**src/rtl/lcd_pkg.sv**
```systemverilog
// rtl/lcd_pkg.sv - shared encodings and opcodes for the LCD bus decoder
package lcd_pkg;

  typedef enum logic [1:0] {
    ST_INIT8   = 2'd0,
    ST_PAIR_HI = 2'd1,
    ST_PAIR_LO = 2'd2
  } lcd_state_e;

  localparam int ERR_SHORT_E = 0;
  localparam int ERR_BUS_CHG = 1;
  localparam int ERR_RW      = 2;
  localparam int ERR_PAIR    = 3;

  localparam logic [7:0] CMD_CLEAR     = 8'h01;
  localparam logic [7:0] CMD_HOME      = 8'h02;
  localparam logic [7:0] CMD_SET_DDRAM = 8'h80;

  // Cursor address after the controller has executed byte b
  function automatic logic [6:0] next_ddram_addr(input logic [6:0] addr,
                                                 input logic [7:0] b,
                                                 input logic       rs);
    if (rs)
      return addr + 7'd1;
    else if (b == CMD_CLEAR || b[7:1] == CMD_HOME[7:1])
      return 7'd0;
    else if ((b & CMD_SET_DDRAM) != 8'h00)
      return b[6:0];
    else
      return addr;
  endfunction

endpackage

```
**src/rtl/lcd_e_sampler.sv**
```systemverilog
// rtl/lcd_e_sampler.sv - two-stage bus sampler, E falling-edge detect and timing checks
module lcd_e_sampler
  import lcd_pkg::*;
#(
  parameter int E_MIN_HIGH = 12,
  parameter int CNT_W      = 16
) (
  input  logic       clk,
  input  logic       reset,
  input  logic [3:0] i_sf_d,
  input  logic       i_sf_ceo,
  input  logic       i_lcd_e,
  input  logic       i_lcd_rs,
  input  logic       i_lcd_rw,
  output logic       o_fall,
  output logic       o_nib_valid,
  output logic [3:0] o_nib,
  output logic       o_nib_rs,
  output logic       o_err_short,
  output logic       o_err_chg,
  output logic       o_err_rw
);

  logic             r_s1_e, r_s1_ceo, r_s1_rs, r_s1_rw;
  logic [3:0]       r_s1_d;
  logic             r_s2_e, r_s2_rs, r_s2_rw;
  logic [3:0]       r_s2_d;
  logic [CNT_W-1:0] r_e_cnt;

  logic w_fall, w_short, w_rw, w_chg;

  // Pin synchronisers plus E-high width counter (saturating, cleared while E low or bus not owned)
  always_ff @(posedge clk) begin
    if (reset) begin
      r_s1_e   <= 1'b0;
      r_s1_ceo <= 1'b0;
      r_s1_rs  <= 1'b0;
      r_s1_rw  <= 1'b0;
      r_s1_d   <= 4'h0;
      r_s2_e   <= 1'b0;
      r_s2_rs  <= 1'b0;
      r_s2_rw  <= 1'b0;
      r_s2_d   <= 4'h0;
      r_e_cnt  <= '0;
    end else begin
      r_s1_e   <= i_lcd_e;
      r_s1_ceo <= i_sf_ceo;
      r_s1_rs  <= i_lcd_rs;
      r_s1_rw  <= i_lcd_rw;
      r_s1_d   <= i_sf_d;
      r_s2_e   <= r_s1_e;
      r_s2_rs  <= r_s1_rs;
      r_s2_rw  <= r_s1_rw;
      r_s2_d   <= r_s1_d;
      if (r_s1_e && r_s1_ceo) begin
        if (r_e_cnt != '1)
          r_e_cnt <= r_e_cnt + CNT_W'(1);
      end else begin
        r_e_cnt <= '0;
      end
    end
  end

  assign w_fall  = r_s2_e & ~r_s1_e & r_s1_ceo;
  assign w_short = w_fall & (r_e_cnt < CNT_W'(E_MIN_HIGH));
  assign w_rw    = w_fall & r_s2_rw;
  assign w_chg   = r_s1_ceo & r_s1_e & r_s2_e &
                   ((r_s1_d != r_s2_d) | (r_s1_rs != r_s2_rs));

  assign o_fall      = w_fall;
  assign o_nib_valid = w_fall & ~w_short & ~w_rw;
  assign o_nib       = r_s2_d;
  assign o_nib_rs    = r_s2_rs;
  assign o_err_short = w_short;
  assign o_err_chg   = w_chg;
  assign o_err_rw    = w_rw;

endmodule

```
**src/rtl/lcd_bus_decoder.sv**
```systemverilog
// rtl/lcd_bus_decoder.sv - LCD 4-bit write-bus decoder; LCD_DECODE_ADDR_EN enables DDRAM address tracking
module lcd_bus_decoder
  import lcd_pkg::*;
#(
  parameter int E_MIN_HIGH   = 12,
  parameter int PAIR_TIMEOUT = 50000,
  parameter int CNT_W        = 16
) (
  input  logic       clk,
  input  logic       reset,
  input  logic [3:0] sf_d,
  input  logic       sf_ceo,
  input  logic       lcd_e,
  input  logic       lcd_rs,
  input  logic       lcd_rw,
  output logic       byte_valid,
  output logic [7:0] byte_data,
  output logic       byte_rs,
  output logic       byte_init,
  output logic       err_pulse,
  output logic [3:0] err_status,
  output logic [6:0] ddram_addr
);

  logic       w_fall, w_nib_valid, w_nib_rs;
  logic [3:0] w_nib;
  logic       w_err_short, w_err_chg, w_err_rw;

  lcd_e_sampler #(
    .E_MIN_HIGH (E_MIN_HIGH),
    .CNT_W      (CNT_W)
  ) u_sampler (
    .clk         (clk),
    .reset       (reset),
    .i_sf_d      (sf_d),
    .i_sf_ceo    (sf_ceo),
    .i_lcd_e     (lcd_e),
    .i_lcd_rs    (lcd_rs),
    .i_lcd_rw    (lcd_rw),
    .o_fall      (w_fall),
    .o_nib_valid (w_nib_valid),
    .o_nib       (w_nib),
    .o_nib_rs    (w_nib_rs),
    .o_err_short (w_err_short),
    .o_err_chg   (w_err_chg),
    .o_err_rw    (w_err_rw)
  );

  lcd_state_e       r_state, w_state;
  logic [3:0]       r_hi, w_hi;
  logic             r_hi_rs, w_hi_rs;
  logic [CNT_W-1:0] r_pair_cnt, w_pair_cnt;
  logic             r_byte_valid, w_byte_valid;
  logic [7:0]       r_byte_data, w_byte_data;
  logic             r_byte_rs, w_byte_rs;
  logic             r_byte_init, w_byte_init;
  logic             r_err_pulse;
  logic [3:0]       r_err_status;
  logic [3:0]       w_err;

  // State and output registers; a reset drops any held high nibble
  always_ff @(posedge clk) begin
    if (reset) begin
      r_state      <= ST_INIT8;
      r_hi         <= 4'h0;
      r_hi_rs      <= 1'b0;
      r_pair_cnt   <= '0;
      r_byte_valid <= 1'b0;
      r_byte_data  <= 8'h00;
      r_byte_rs    <= 1'b0;
      r_byte_init  <= 1'b0;
      r_err_pulse  <= 1'b0;
      r_err_status <= 4'h0;
    end else begin
      r_state      <= w_state;
      r_hi         <= w_hi;
      r_hi_rs      <= w_hi_rs;
      r_pair_cnt   <= w_pair_cnt;
      r_byte_valid <= w_byte_valid;
      r_byte_data  <= w_byte_data;
      r_byte_rs    <= w_byte_rs;
      r_byte_init  <= w_byte_init;
      r_err_pulse  <= |w_err;
      r_err_status <= r_err_status | w_err;
    end
  end

  // Nibble pairing: init nibbles stand alone, then hi/lo pairs with rs match and timeout
  always_comb begin
    w_state      = r_state;
    w_hi         = r_hi;
    w_hi_rs      = r_hi_rs;
    w_pair_cnt   = r_pair_cnt;
    w_byte_valid = 1'b0;
    w_byte_data  = r_byte_data;
    w_byte_rs    = r_byte_rs;
    w_byte_init  = r_byte_init;
    w_err                = 4'h0;
    w_err[ERR_SHORT_E]   = w_err_short;
    w_err[ERR_BUS_CHG]   = w_err_chg;
    w_err[ERR_RW]        = w_err_rw;

    case (r_state)
      ST_INIT8: begin
        if (w_nib_valid) begin
          w_byte_valid = 1'b1;
          w_byte_data  = {w_nib, 4'h0};
          w_byte_rs    = w_nib_rs;
          w_byte_init  = 1'b1;
          // 0x2 as a command switches the controller into 4-bit mode
          if (w_nib == 4'h2 && !w_nib_rs)
            w_state = ST_PAIR_HI;
        end
      end
      ST_PAIR_HI: begin
        if (w_nib_valid) begin
          w_hi       = w_nib;
          w_hi_rs    = w_nib_rs;
          w_pair_cnt = '0;
          w_state    = ST_PAIR_LO;
        end
      end
      ST_PAIR_LO: begin
        if (w_nib_valid) begin
          if (w_nib_rs == r_hi_rs) begin
            w_byte_valid = 1'b1;
            w_byte_data  = {r_hi, w_nib};
            w_byte_rs    = r_hi_rs;
            w_byte_init  = 1'b0;
            w_state      = ST_PAIR_HI;
          end else begin
            // Resynchronise on the new nibble rather than losing it
            w_err[ERR_PAIR] = 1'b1;
            w_hi            = w_nib;
            w_hi_rs         = w_nib_rs;
            w_pair_cnt      = '0;
          end
        end else if (!w_fall) begin
          // Any falling edge this cycle takes priority over the timeout
          if (r_pair_cnt >= CNT_W'(PAIR_TIMEOUT)) begin
            w_err[ERR_PAIR] = 1'b1;
            w_state         = ST_PAIR_HI;
          end else begin
            w_pair_cnt = r_pair_cnt + CNT_W'(1);
          end
        end
      end
      default: w_state = ST_INIT8;
    endcase
  end

  assign byte_valid = r_byte_valid;
  assign byte_data  = r_byte_data;
  assign byte_rs    = r_byte_rs;
  assign byte_init  = r_byte_init;
  assign err_pulse  = r_err_pulse;
  assign err_status = r_err_status;

`ifdef LCD_DECODE_ADDR_EN
  logic [6:0] r_ddram_addr;

  // Follow the controller cursor from each published byte
  always_ff @(posedge clk) begin
    if (reset)
      r_ddram_addr <= 7'd0;
    else if (r_byte_valid)
      r_ddram_addr <= next_ddram_addr(r_ddram_addr, r_byte_data, r_byte_rs);
  end

  assign ddram_addr = r_ddram_addr;
`else
  assign ddram_addr = 7'd0;
`endif

endmodule
```
**config.mk**
```make
export PLATFORM = ihp-sg13g2
export DESIGN_NAME = lcd_bus_decoder
export DESIGN_NICKNAME = d
export VERILOG_FILES = /design/src/rtl/lcd_pkg.sv /design/src/rtl/lcd_e_sampler.sv /design/src/rtl/lcd_bus_decoder.sv
export SDC_FILE = /design/constraint.sdc
export NUM_CORES = 1
export LEC_CHECK = 0
export BUFFER_PORTS_ARGS = -buffer_cell sg13g2_buf_2
export CAP_MARGIN = 30
export CORE_ASPECT_RATIO = 1.5
export CORE_MARGIN = 20
export CORE_UTILIZATION = 30
export CTS_BUF_LIST = sg13g2_buf_8
export CTS_CLUSTER_DIAMETER = 50
export DETAILED_ROUTE_END_ITERATION = 12
export GPL_TIMING_DRIVEN = 0
export PLACE_DENSITY_LB_ADDON = 0.08
export RECOVER_POWER = 100
export SLEW_MARGIN = 20
export SYNTH_ARGS = -nofsm -noshare
export SYNTH_HDL_FRONTEND = slang
export SYNTH_SLANG_ARGS = --single-unit
export TNS_END_PERCENT = 30
```
**constraint.sdc**
```tcl
create_clock -name clk -period 3.4 [get_ports clk]
set_input_delay 0.68 -clock clk [delete_from_list [all_inputs] [get_ports clk]]
set_output_delay 0.68 -clock clk [all_outputs]
set_load 0.03 [all_outputs]
```
# [Yosys cells after proc, flatten, opt, wreduce, memory -nomap -nowiden]
# Index checks and enable logic that the tools add are counted.
[totals] ff_bits=70 inputBits=10 elab_cells=111
[classes] add_sub_neg=2 order_cmp=2 eq_ne=18 n_mux=42 bitwise_logic=15 n_reduce_logical=12
[ops] cell="$mux W16" count=5
[ops] cell="$add A16 B1 Y16 const B" count=2
[ops] cell="$pmux W16 S2" count=1
[ops] cell="$mux W8" count=3
[ops] cell="$ge A16 B16 Y1 const B" count=1
[ops] cell="$lt A16 B4 Y1 const B" count=1
[ops] cell="$mux W1" count=16
[ops] cell="$ne A16 B16 Y1 const B" count=1
[ops] cell="$pmux W8 S2" count=1
[ops] cell="$mux W2" count=7
[ops] cell="$mux W4" count=3
[ops] cell="$and A1 B1 Y1" count=9
[ops] cell="$ne A3 B2 Y1 const B" count=3
[ops] cell="$pmux W1 S2" count=4
[ops] cell="$pmux W4 S2" count=1
[ops] cell="$reduce_and A4 Y1" count=2
[ops] cell="$ne A2 B1 Y1 const B" count=3
[ops] cell="$ne A2 B2 Y1 const B" count=3
[ops] cell="$ne A3 B3 Y1 const B" count=2
[ops] cell="$pmux W2 S3" count=1
[ops] cell="$reduce_and A6 Y1" count=1
[ops] cell="$reduce_and A5 Y1" count=1
[ops] cell="$eq A4 B2 Y1 const B" count=1
[ops] cell="$ne A4 B4 Y1" count=1
[ops] cell="13 further kinds" count=18

# [Longest topological paths before layout]
# Gate-level depths: netlist of run 1.
[logic_depth] ltp_word=10 depth_mapped=8 ltp_nobuf=5

# [Cells and area by module]
# From an unflattened synthesis of run 1, not the netlist that was laid out.
[hier_totals] cells_unflattened=385 hier_area_um2=6546.3
[by_module_without_submodules] module="lcd_bus_decoder" n_inst=1 cells_each=247 area_each_um2=3982.5 seq_area_each_um2=1910.6
[by_module_without_submodules] module="lcd_e_sampler" n_inst=1 cells_each=138 area_each_um2=2563.7 seq_area_each_um2=1518.7

# [Worst setup path before layout of run 1]
# No wires, ideal clock.
[synth_timing] path_type="input -> register" start="in reset" end="reg r_pair_cnt[11]" setup_time_ns=0.127 t_arrival_ns=1.384 required_time_ns=3.273 slack_ns=1.889 stages=7 n_path_buf=2 cell_sequence="buf_1 > inv_1 > nand2b_1 > a21oi_2 > buf_2 > a22oi_1 > o21ai_1"
[synth_lines] item="from (decl)" line_no="lcd_bus_decoder.sv:10" text="input logic reset,"
[synth_lines] item="to (signal assigned)" line_no="lcd_bus_decoder.sv:78" text="r_pair_cnt <= w_pair_cnt;"
[synth_lines] item="to (decl)" line_no="lcd_bus_decoder.sv:52" text="logic [CNT_W-1:0] r_pair_cnt, w_pair_cnt;"

# [Worst setup path after layout of run 1]
[layout_timing] start="reg u_sampler.r_e_cnt[5]" end="reg r_pair_cnt[11]"
[layout_via] elab_chain_len=7
[layout_rtl] item="from (decl)" line_no="lcd_e_sampler.sv:28" text="logic [CNT_W-1:0] r_e_cnt;"
[layout_rtl] item="from (signal assigned)" line_no="lcd_e_sampler.sv:57" text="r_e_cnt <= r_e_cnt + CNT_W'(1);"
[layout_rtl] item="$lt A16 B4 Y1 *" line_no="lcd_e_sampler.sv:65" text="assign w_short = w_fall & (r_e_cnt < CNT_W'(E_MIN_HIGH));"
[layout_rtl] item="$and A1 B1 Y1 *" line_no="lcd_e_sampler.sv:65"
[layout_rtl] item="$not A1 Y1 *" line_no="lcd_e_sampler.sv:71" text="assign o_nib_valid = w_fall & ~w_short & ~w_rw;"
[layout_rtl] item="$and A1 B1 Y1 * (2 in series)" line_no="lcd_e_sampler.sv:71"
[layout_rtl] item="$ne A3 B2 Y1 (no line), or another cell as far along"
[layout_rtl] item="$reduce_and A5 Y1 (no line) / $pmux W16 S2 (equally long branches)"
# Mark *: on every way between the ends. The rest lies on a longest branch, timed or not.
# A chain may end at the register's enable or synchronous reset.

==> results of run 1 <==
Yosys cell counts:
master,n,area [µm²]
dfrbpq_1,70,3430
nor2_1,40,290
inv_1,27,147
a21oi_1,22,200
o21ai_1,21,191
nand3_1,20,181
nor2b_1,20,181
a22oi_1,16,174
buf_1,16,116
nor3_1,16,145
and2_1,14,127
nand2_1,14,102
nand4_1,13,142
xor2_1,11,160
mux2_1,9,163
nor4_1,7,76.2
buf_2,6,54.4
xnor2_1,6,87.1
and3_1,4,50.8
and4_1,4,58.1
nand2b_1,4,36.3
or2_1,4,36.3
a221oi_1,3,43.5
buf_8,3,70.8
nor4_2,3,65.3
a21o_1,2,25.4
a21oi_2,2,29.0
nand3b_1,2,25.4
or3_1,2,25.4
or4_1,2,29.0
nand2_2,1,10.9
nor3_2,1,16.3
tiehi,1,7.26
tielo,1,7.26
sequential cells by signal, summed over array words and instances (netlist names), 2 cells and up:
signal / flops
r_pair_cnt: 16
byte_data: 8
u_sampler.o_nib: 4
u_sampler.r_e_cnt: 16
r_state: 2
err_status: 4
u_sampler.r_s1_d: 4
r_hi: 4
metrics by stage:
step / util, % / area [µm²] / setup slack (ps)
6_report: 37.1 / 7740 / 1090
3_3_place_gp: 34.8 / 7260 / 1510
3_5_place_dp: 35.3 / 7360 / 1330
2_1_floorplan: - / 7050 / 1890
5_1_grt: 37.1 / 7740 / 774
4_1_cts: 37.5 / 7810 / 1460
final cells by class:
cell class / instances / area, µm²
Sequential cell: 70 / 3430
Buffer: 25 / 214
Tie cell: 77 / 559
Clock inverter: 10 / 54.4
Fill cell: 1371 / 13100
Timing Repair Buffer: 37 / 283
Inverter: 27 / 147
Multi-Input combinational cell: 263 / 2650
Clock buffer: 17 / 401
logic make-up (layout without fill, tap and decap cells):
family / count (synthesis) / count (layout) / synth area share (%)
compound gates: 66 / 66 / 10.2
xor+xnor: 17 / 17 / 3.79
buf+inv: 52 / 116 / 5.97
flops: 70 / 70 / 52.7
mux: 9 / 9 / 2.51
other cells: 2 / 77 / 0.223
simple gates: 171 / 171 / 24.6
layer usage:
layer | vias to the layer above | global-route usage, % | part of all wire [%]
Metal1 | 1583 | - | -
Metal2 | 1263 | 13.5 | 61
Metal3 | 21 | 6.78 | 38
Metal4 | 0 | 0 | 1.4
Metal5 | - | 0 | 0
worst max-delay path, cell delays in order (launching register included):
cell	delay [ps]
dfrbpq_1	210
nor4_1	230
nand4_1	390
nand3_1	90
buf_1	150
buf_1	250
nand2_1	120
dlygate4sd3_1	450
buf_1	170
o21ai_1	120
power by group:
| part | internal, mW | switching [mW] | total, mW |
|---|---|---|---|
| clock network | 0.372 | 0.238 | 0.611 |
| registers | 1.12 | 0.00521 | 1.13 |
| logic | 0.0152 | 0.0286 | 0.0439 |
worst max-delay path by stage:
stage	cells past startpoint	slack (ps)	endpoint	start
2_1_floorplan	7	1890	r_pair_cnt[11]	reset
3_3_place_gp	7	1510	r_pair_cnt[11]	reset
3_5_place_dp	9	1330	r_pair_cnt[13]	reset
4_1_cts	9	1460	r_pair_cnt[13]	u_sampler.r_e_cnt[11]
5_1_grt	9	770	r_pair_cnt[13]	u_sampler.r_e_cnt[5]
6_report	9	1090	r_pair_cnt[11]	u_sampler.r_e_cnt[5]
==> reports/summary.txt, run 1 <==
Yosys reg bits: 70
Status: finished with violations
CTS tree: built
RSZ-0062 raised after global routing: false
Fin cells: 526
Min-delay src: u_sampler.r_s1_rw
Pwr/cell area: 231 nW/µm²
Initial core utilization: 31.2%
Metal4 routed WL: 170 µm
PortBufs: 24
RR Endpoint: r_pair_cnt[11]
Cell row count: 46
Vias: 2,867
Antenna cells: 0
Number of global-route vias before repair: 2,978
Final WL: 11.8 mm
Critical path class: reg -> reg
Synthesized area: 6500 µm²
Total power draw: 1.78 mW
Cts repair resizes: 0
Share of layout cells above drive strength 1: 6.46%
R2R Path Start: u_sampler.r_e_cnt[5]
Router iterations before antenna repair: 4
Area Overhead vs Synth: 19.0%
Hold_ws: 261 ps
GRT overflow: 0
Cells after Synth: 387
Initial antenna violation count: 0
Dpl hpwl: 9.08 mm
Die area: 35,300 µm²
Syn Area/Cell: 16.8 µm²
Worst slew margin: 85.3%
Metal2 WL: 7.16 mm
Finish-stage setup viols: 0
Routed Antenna Nets: 0
Worst-margin pin slew: 368 ps
Fin. max-slew vios: 0
Vias per inst: 5.45
I/O pin total: 33
Die Y: 220 µm
Syn. warnings: 1
Tot GR Track Use: 4.86%
Avg WL per Cell: 22.4 µm
Worst skew pair latency: 230 ps
Maxcap violations: 0
Worst-case clock buffer depth: 2
Metal3 WL: 4.47 mm
CTS HTree Levels: 4
Chip Width: 160 µm
Final setup TNS: 0 ps
Largest net degree at the start of global routing: 17
DP Cell Count: 499
Clock buffer count from CTS: 17
Placer congestion estimate: 0.481
HP Class: reg -> reg
Leak pwr: 840 nW
Fin crit period: 2310 ps
Commonest cells after routing, fill and taps aside: 70 x dfrbpq_1, 70 x tiehi, 48 x buf_1, 40 x nor2_1, 37 x inv_1
Synth unique cells: 34
Fmax: 432 MHz
Tap cell count: 0
Residual DRC: 0
Peak supply drop: 3.69 mV
Nets: 528
CP Data Required Time: 3490 ps
Worst Hold End: u_sampler.r_s2_rw
Core area: 20,900 µm²
Failing checks: max-fanout violations
Period utilisation layout: 68.1%
Worst clock skew: 6.38 ps
Seq/Total Area, Yosys: 52.7%
Max-fanout violation count: 1
Critical path startpoint category: flop
Max FO, Critical Path: 8
First-iteration detailed-routing DRC count: 100
Worst-path clk slew: 30 ps
First-pass GRT wire length: 19.0 mm
Clock sink count: 70
R2r worst-path depth: 9
Root Driver: buf_8
Final Hold Vio Count: 0
Post-CTS Setup Inserts: 0
Worst hold path depth: 1
Worst EP arrival: 2410 ps
Critical Path Sink Type: flop
Hold_buf cts: 0
R2R Setup Slk: 1090 ps
No activity file was read; power rests on OpenSTA's default activity.
==> inputs of run 2 (changes only) <==
--- a/config.mk
+++ b/config.mk
@@ -5,6 +5,7 @@
 export SDC_FILE = /design/constraint.sdc
 export NUM_CORES = 1
 export LEC_CHECK = 0
+export ABC_AREA = 1
 export BUFFER_PORTS_ARGS = -buffer_cell sg13g2_buf_2
 export CAP_MARGIN = 30
 export CORE_ASPECT_RATIO = 1.5
==> constraint.sdc (replaced) <==
create_clock -name clk -period 2.2 [get_ports clk]
set_input_delay 0.44 -clock clk [delete_from_list [all_inputs] [get_ports clk]]
set_output_delay 0.44 -clock clk [all_outputs]
set_load 0.03 [all_outputs]
==> reports/summary.txt, run 2 <==
Tap cell count: 0 (unchanged)
Initial core utilization: 30.9% (-0.30 points)
Largest family of logic cells by synthesized area: simple AND/OR/NAND/NOR gates
Seq/Total Area, Yosys: 56.2% (+3.5 points)
Leak pwr: 792 nW (-5.8%)
Share of layout cells above drive strength 1: 7.90% (+1.4 points)
Main area contributors after synthesis: dfrbpq_1 56%, a21oi_1 8.2%, nor2_1 5.4%, inv_1 4.8%, xnor2_1 2.9%
Critical Path Sink Type: flop
Synth unique cells: 26 (-24%)
Worst-case clock buffer depth: 2 (unchanged)
Router iterations before antenna repair: 4 (unchanged)
Multiplexer share of the synthesized area: 0% (-2.5 points)
RSZ-0062 raised after global routing: false
Nets: 521 (-1.3%)
Cell row count: 45 (-2.2%)
Cells after Synth: 379 (-2.1%)
Worst skew pair latency: 230 ps (about the same)
Peak supply drop: 2.94 mV (-20%)
Worst-path clk slew: 30 ps (about the same)
Core area: 19,800 µm² (-5.3%)
Main flop type after synthesis: dfrbpq_1
First-pass GRT wire length: 16.9 mm (-11%)
Status: finished with violations
Maxcap violations: 0 (unchanged)
Min-delay src: u_sampler.r_s1_rw
GRT overflow: 0 (unchanged)
Routed Antenna Nets: 0 (unchanged)
Worst-margin pin slew: 317 ps (-51.4 ps)
Root Driver: buf_8
Worst clock skew: 6.71 ps (+0.322 ps)
Commonest cells after routing, fill and taps aside: 70 x dfrbpq_1, 70 x tiehi, 64 x inv_1, 62 x a21oi_1, 49 x buf_1
Number of global-route vias before repair: 2,797 (-6.1%)
Pwr/cell area: 374 nW/µm² (+62%)
Fmax: 526 MHz (+22%)
Placer congestion estimate: 0.493 (+2.5%)
Hold_buf cts: 0 (unchanged)
Cell taking the most area after synthesis: dfrbpq_1
Antenna cells: 0 (unchanged)
Critical path class: reg -> reg
Vias per inst: 5.02 (-7.9%)
Tot GR Track Use: 4.60% (-0.27 points)
Final setup TNS: 0 ps (unchanged)
PortBufs: 25 (+4.2%)
HP Class: reg -> reg
Failing checks: max-fanout violations
Top-count cell post-synth: dfrbpq_1
Initial antenna violation count: 0 (unchanged)
Max-fanout violation count: 1 (unchanged)
Post-synthesis xor/xnor area fraction: 3.33% (-0.46 points)
Final WL: 10.3 mm (-13%)
Chip Width: 156 µm (-2.4%)
Worst EP arrival: 1990 ps (-420 ps)
Period utilisation layout: 86.4% (+18 points)
Syn. warnings: 1 (unchanged)
Syn Area/Cell: 16.1 µm² (-4.2%)
First-iteration detailed-routing DRC count: 68 (-32%)
Largest net degree at the start of global routing: 17 (unchanged)
Synth top area share: 56.2% (+3.5 points)
Worst Setup SP: u_sampler.r_e_cnt[0]
Die Y: 215 µm (-2.6%)
Fin. max-slew vios: 0 (unchanged)
R2R Path Start: u_sampler.r_e_cnt[0]
Area Overhead vs Synth: 20.4%
Fin cells: 519 (-1.3%)
Total power draw: 2.75 mW (+54%)
Final Hold Vio Count: 0 (unchanged)
Post-CTS Setup Inserts: 0 (unchanged)
Residual DRC: 0 (unchanged)
I/O pin total: 33 (unchanged)
Max FO, Critical Path: 8 (unchanged)
Clock buffer count from CTS: 17 (unchanged)
Clock sink count: 70 (unchanged)
CTS HTree Levels: 4 (unchanged)
Critical path startpoint category: flop
Avg WL per Cell: 19.8 µm (-12%)
Yosys reg bits: 70 (unchanged)
Synthesized area: 6100 µm² (-6.2%)
Worst slew margin: 87.4% (+2.1 points)
CP Data Required Time: 2290 ps (-1200 ps)
Die area: 33,600 µm² (-4.9%)
Dpl hpwl: 7.99 mm (-12%)
Synth top cells by count: 70 x dfrbpq_1, 55 x a21oi_1, 54 x inv_1
DP Cell Count: 492 (-1.4%)
Simple-gate share of the synthesized area: 18.3% (-6.3 points)
Vias: 2,605 (-9.1%)
Cts repair resizes: 0 (unchanged)
CTS tree: built
Finish-stage setup viols: 0 (unchanged)
Complex-gate fraction of the synthesized area: 14.7% (+4.5 points)
Fin crit period: 1900 ps (-414 ps)
-- run 2: per-layer routing --
layer	wire, µm	GRT usage [%]	vias to the layer above
Metal2	5700	11.7	1100
Metal3	4450	7.15	14
Metal4	124	0	0
Metal5	0	0	-
Metal1	-	-	1491
-- run 2: worst paths after layout --
path	cells past startpoint	to	slack, ps
max	14	u_sampler.r_e_cnt[4]	300
min	1	u_sampler.r_s2_rw	260
max reg2reg	14	u_sampler.r_e_cnt[4]	300
min reg2reg	1	u_sampler.r_s2_rw	260
-- run 2: cells by family (layout without fill, tap and decap cells) --
group	after synthesis	after routing
other	2	77
flip-flops	70	70
XOR/XNOR	14	14
buffers and inverters	73	138
AND/OR/NAND/NOR	129	129
AO/OA/AOI/OAI	91	91
-- run 2: power by group --
part	total [mW]	switching (mW)	internal [mW]
clock	0.934	0.358	0.575
sequential	1.74	0.00551	1.74
combinational	0.0685	0.0486	0.0198
-- run 2: per-stage QoR --
step                setup WS (ps)  instance area (µm²)  util, %  hold WS, ps
detailed placement            241                 6960     35.2          252
CTS                           230                 7420     37.5          255
floorplan                     711                 6640        -          246
global placement              421                 6870     34.8          253
global route                 67.3                 7340     37.2          283
finish                        299                 7340     37.2          261
-- run 2: final cells by class --
cell class	count	area, µm²
Sequential cell	70	3430
Buffer	19	138
Clock inverter	10	54.4
Clock buffer	17	401
Fill cell	1314	12400
Multi-Input combinational cell	234	2180
Inverter	54	294
Tie cell	77	559
Timing Repair Buffer	38	290
-- run 2: worst max-delay path, cell delays in order, from the launching register on --
cell and delay, ps:
dfrbpq_1 210, nand2_2 90, nor2_2 90, nand2_2 80, nor2_2 80, nand2_2 70
nor2_2 80, nand2_2 70, nor2b_2 80, nand4_1 170, nor2_2 110, nand3_1 220
buf_1 160, buf_1 170, a21oi_1 90
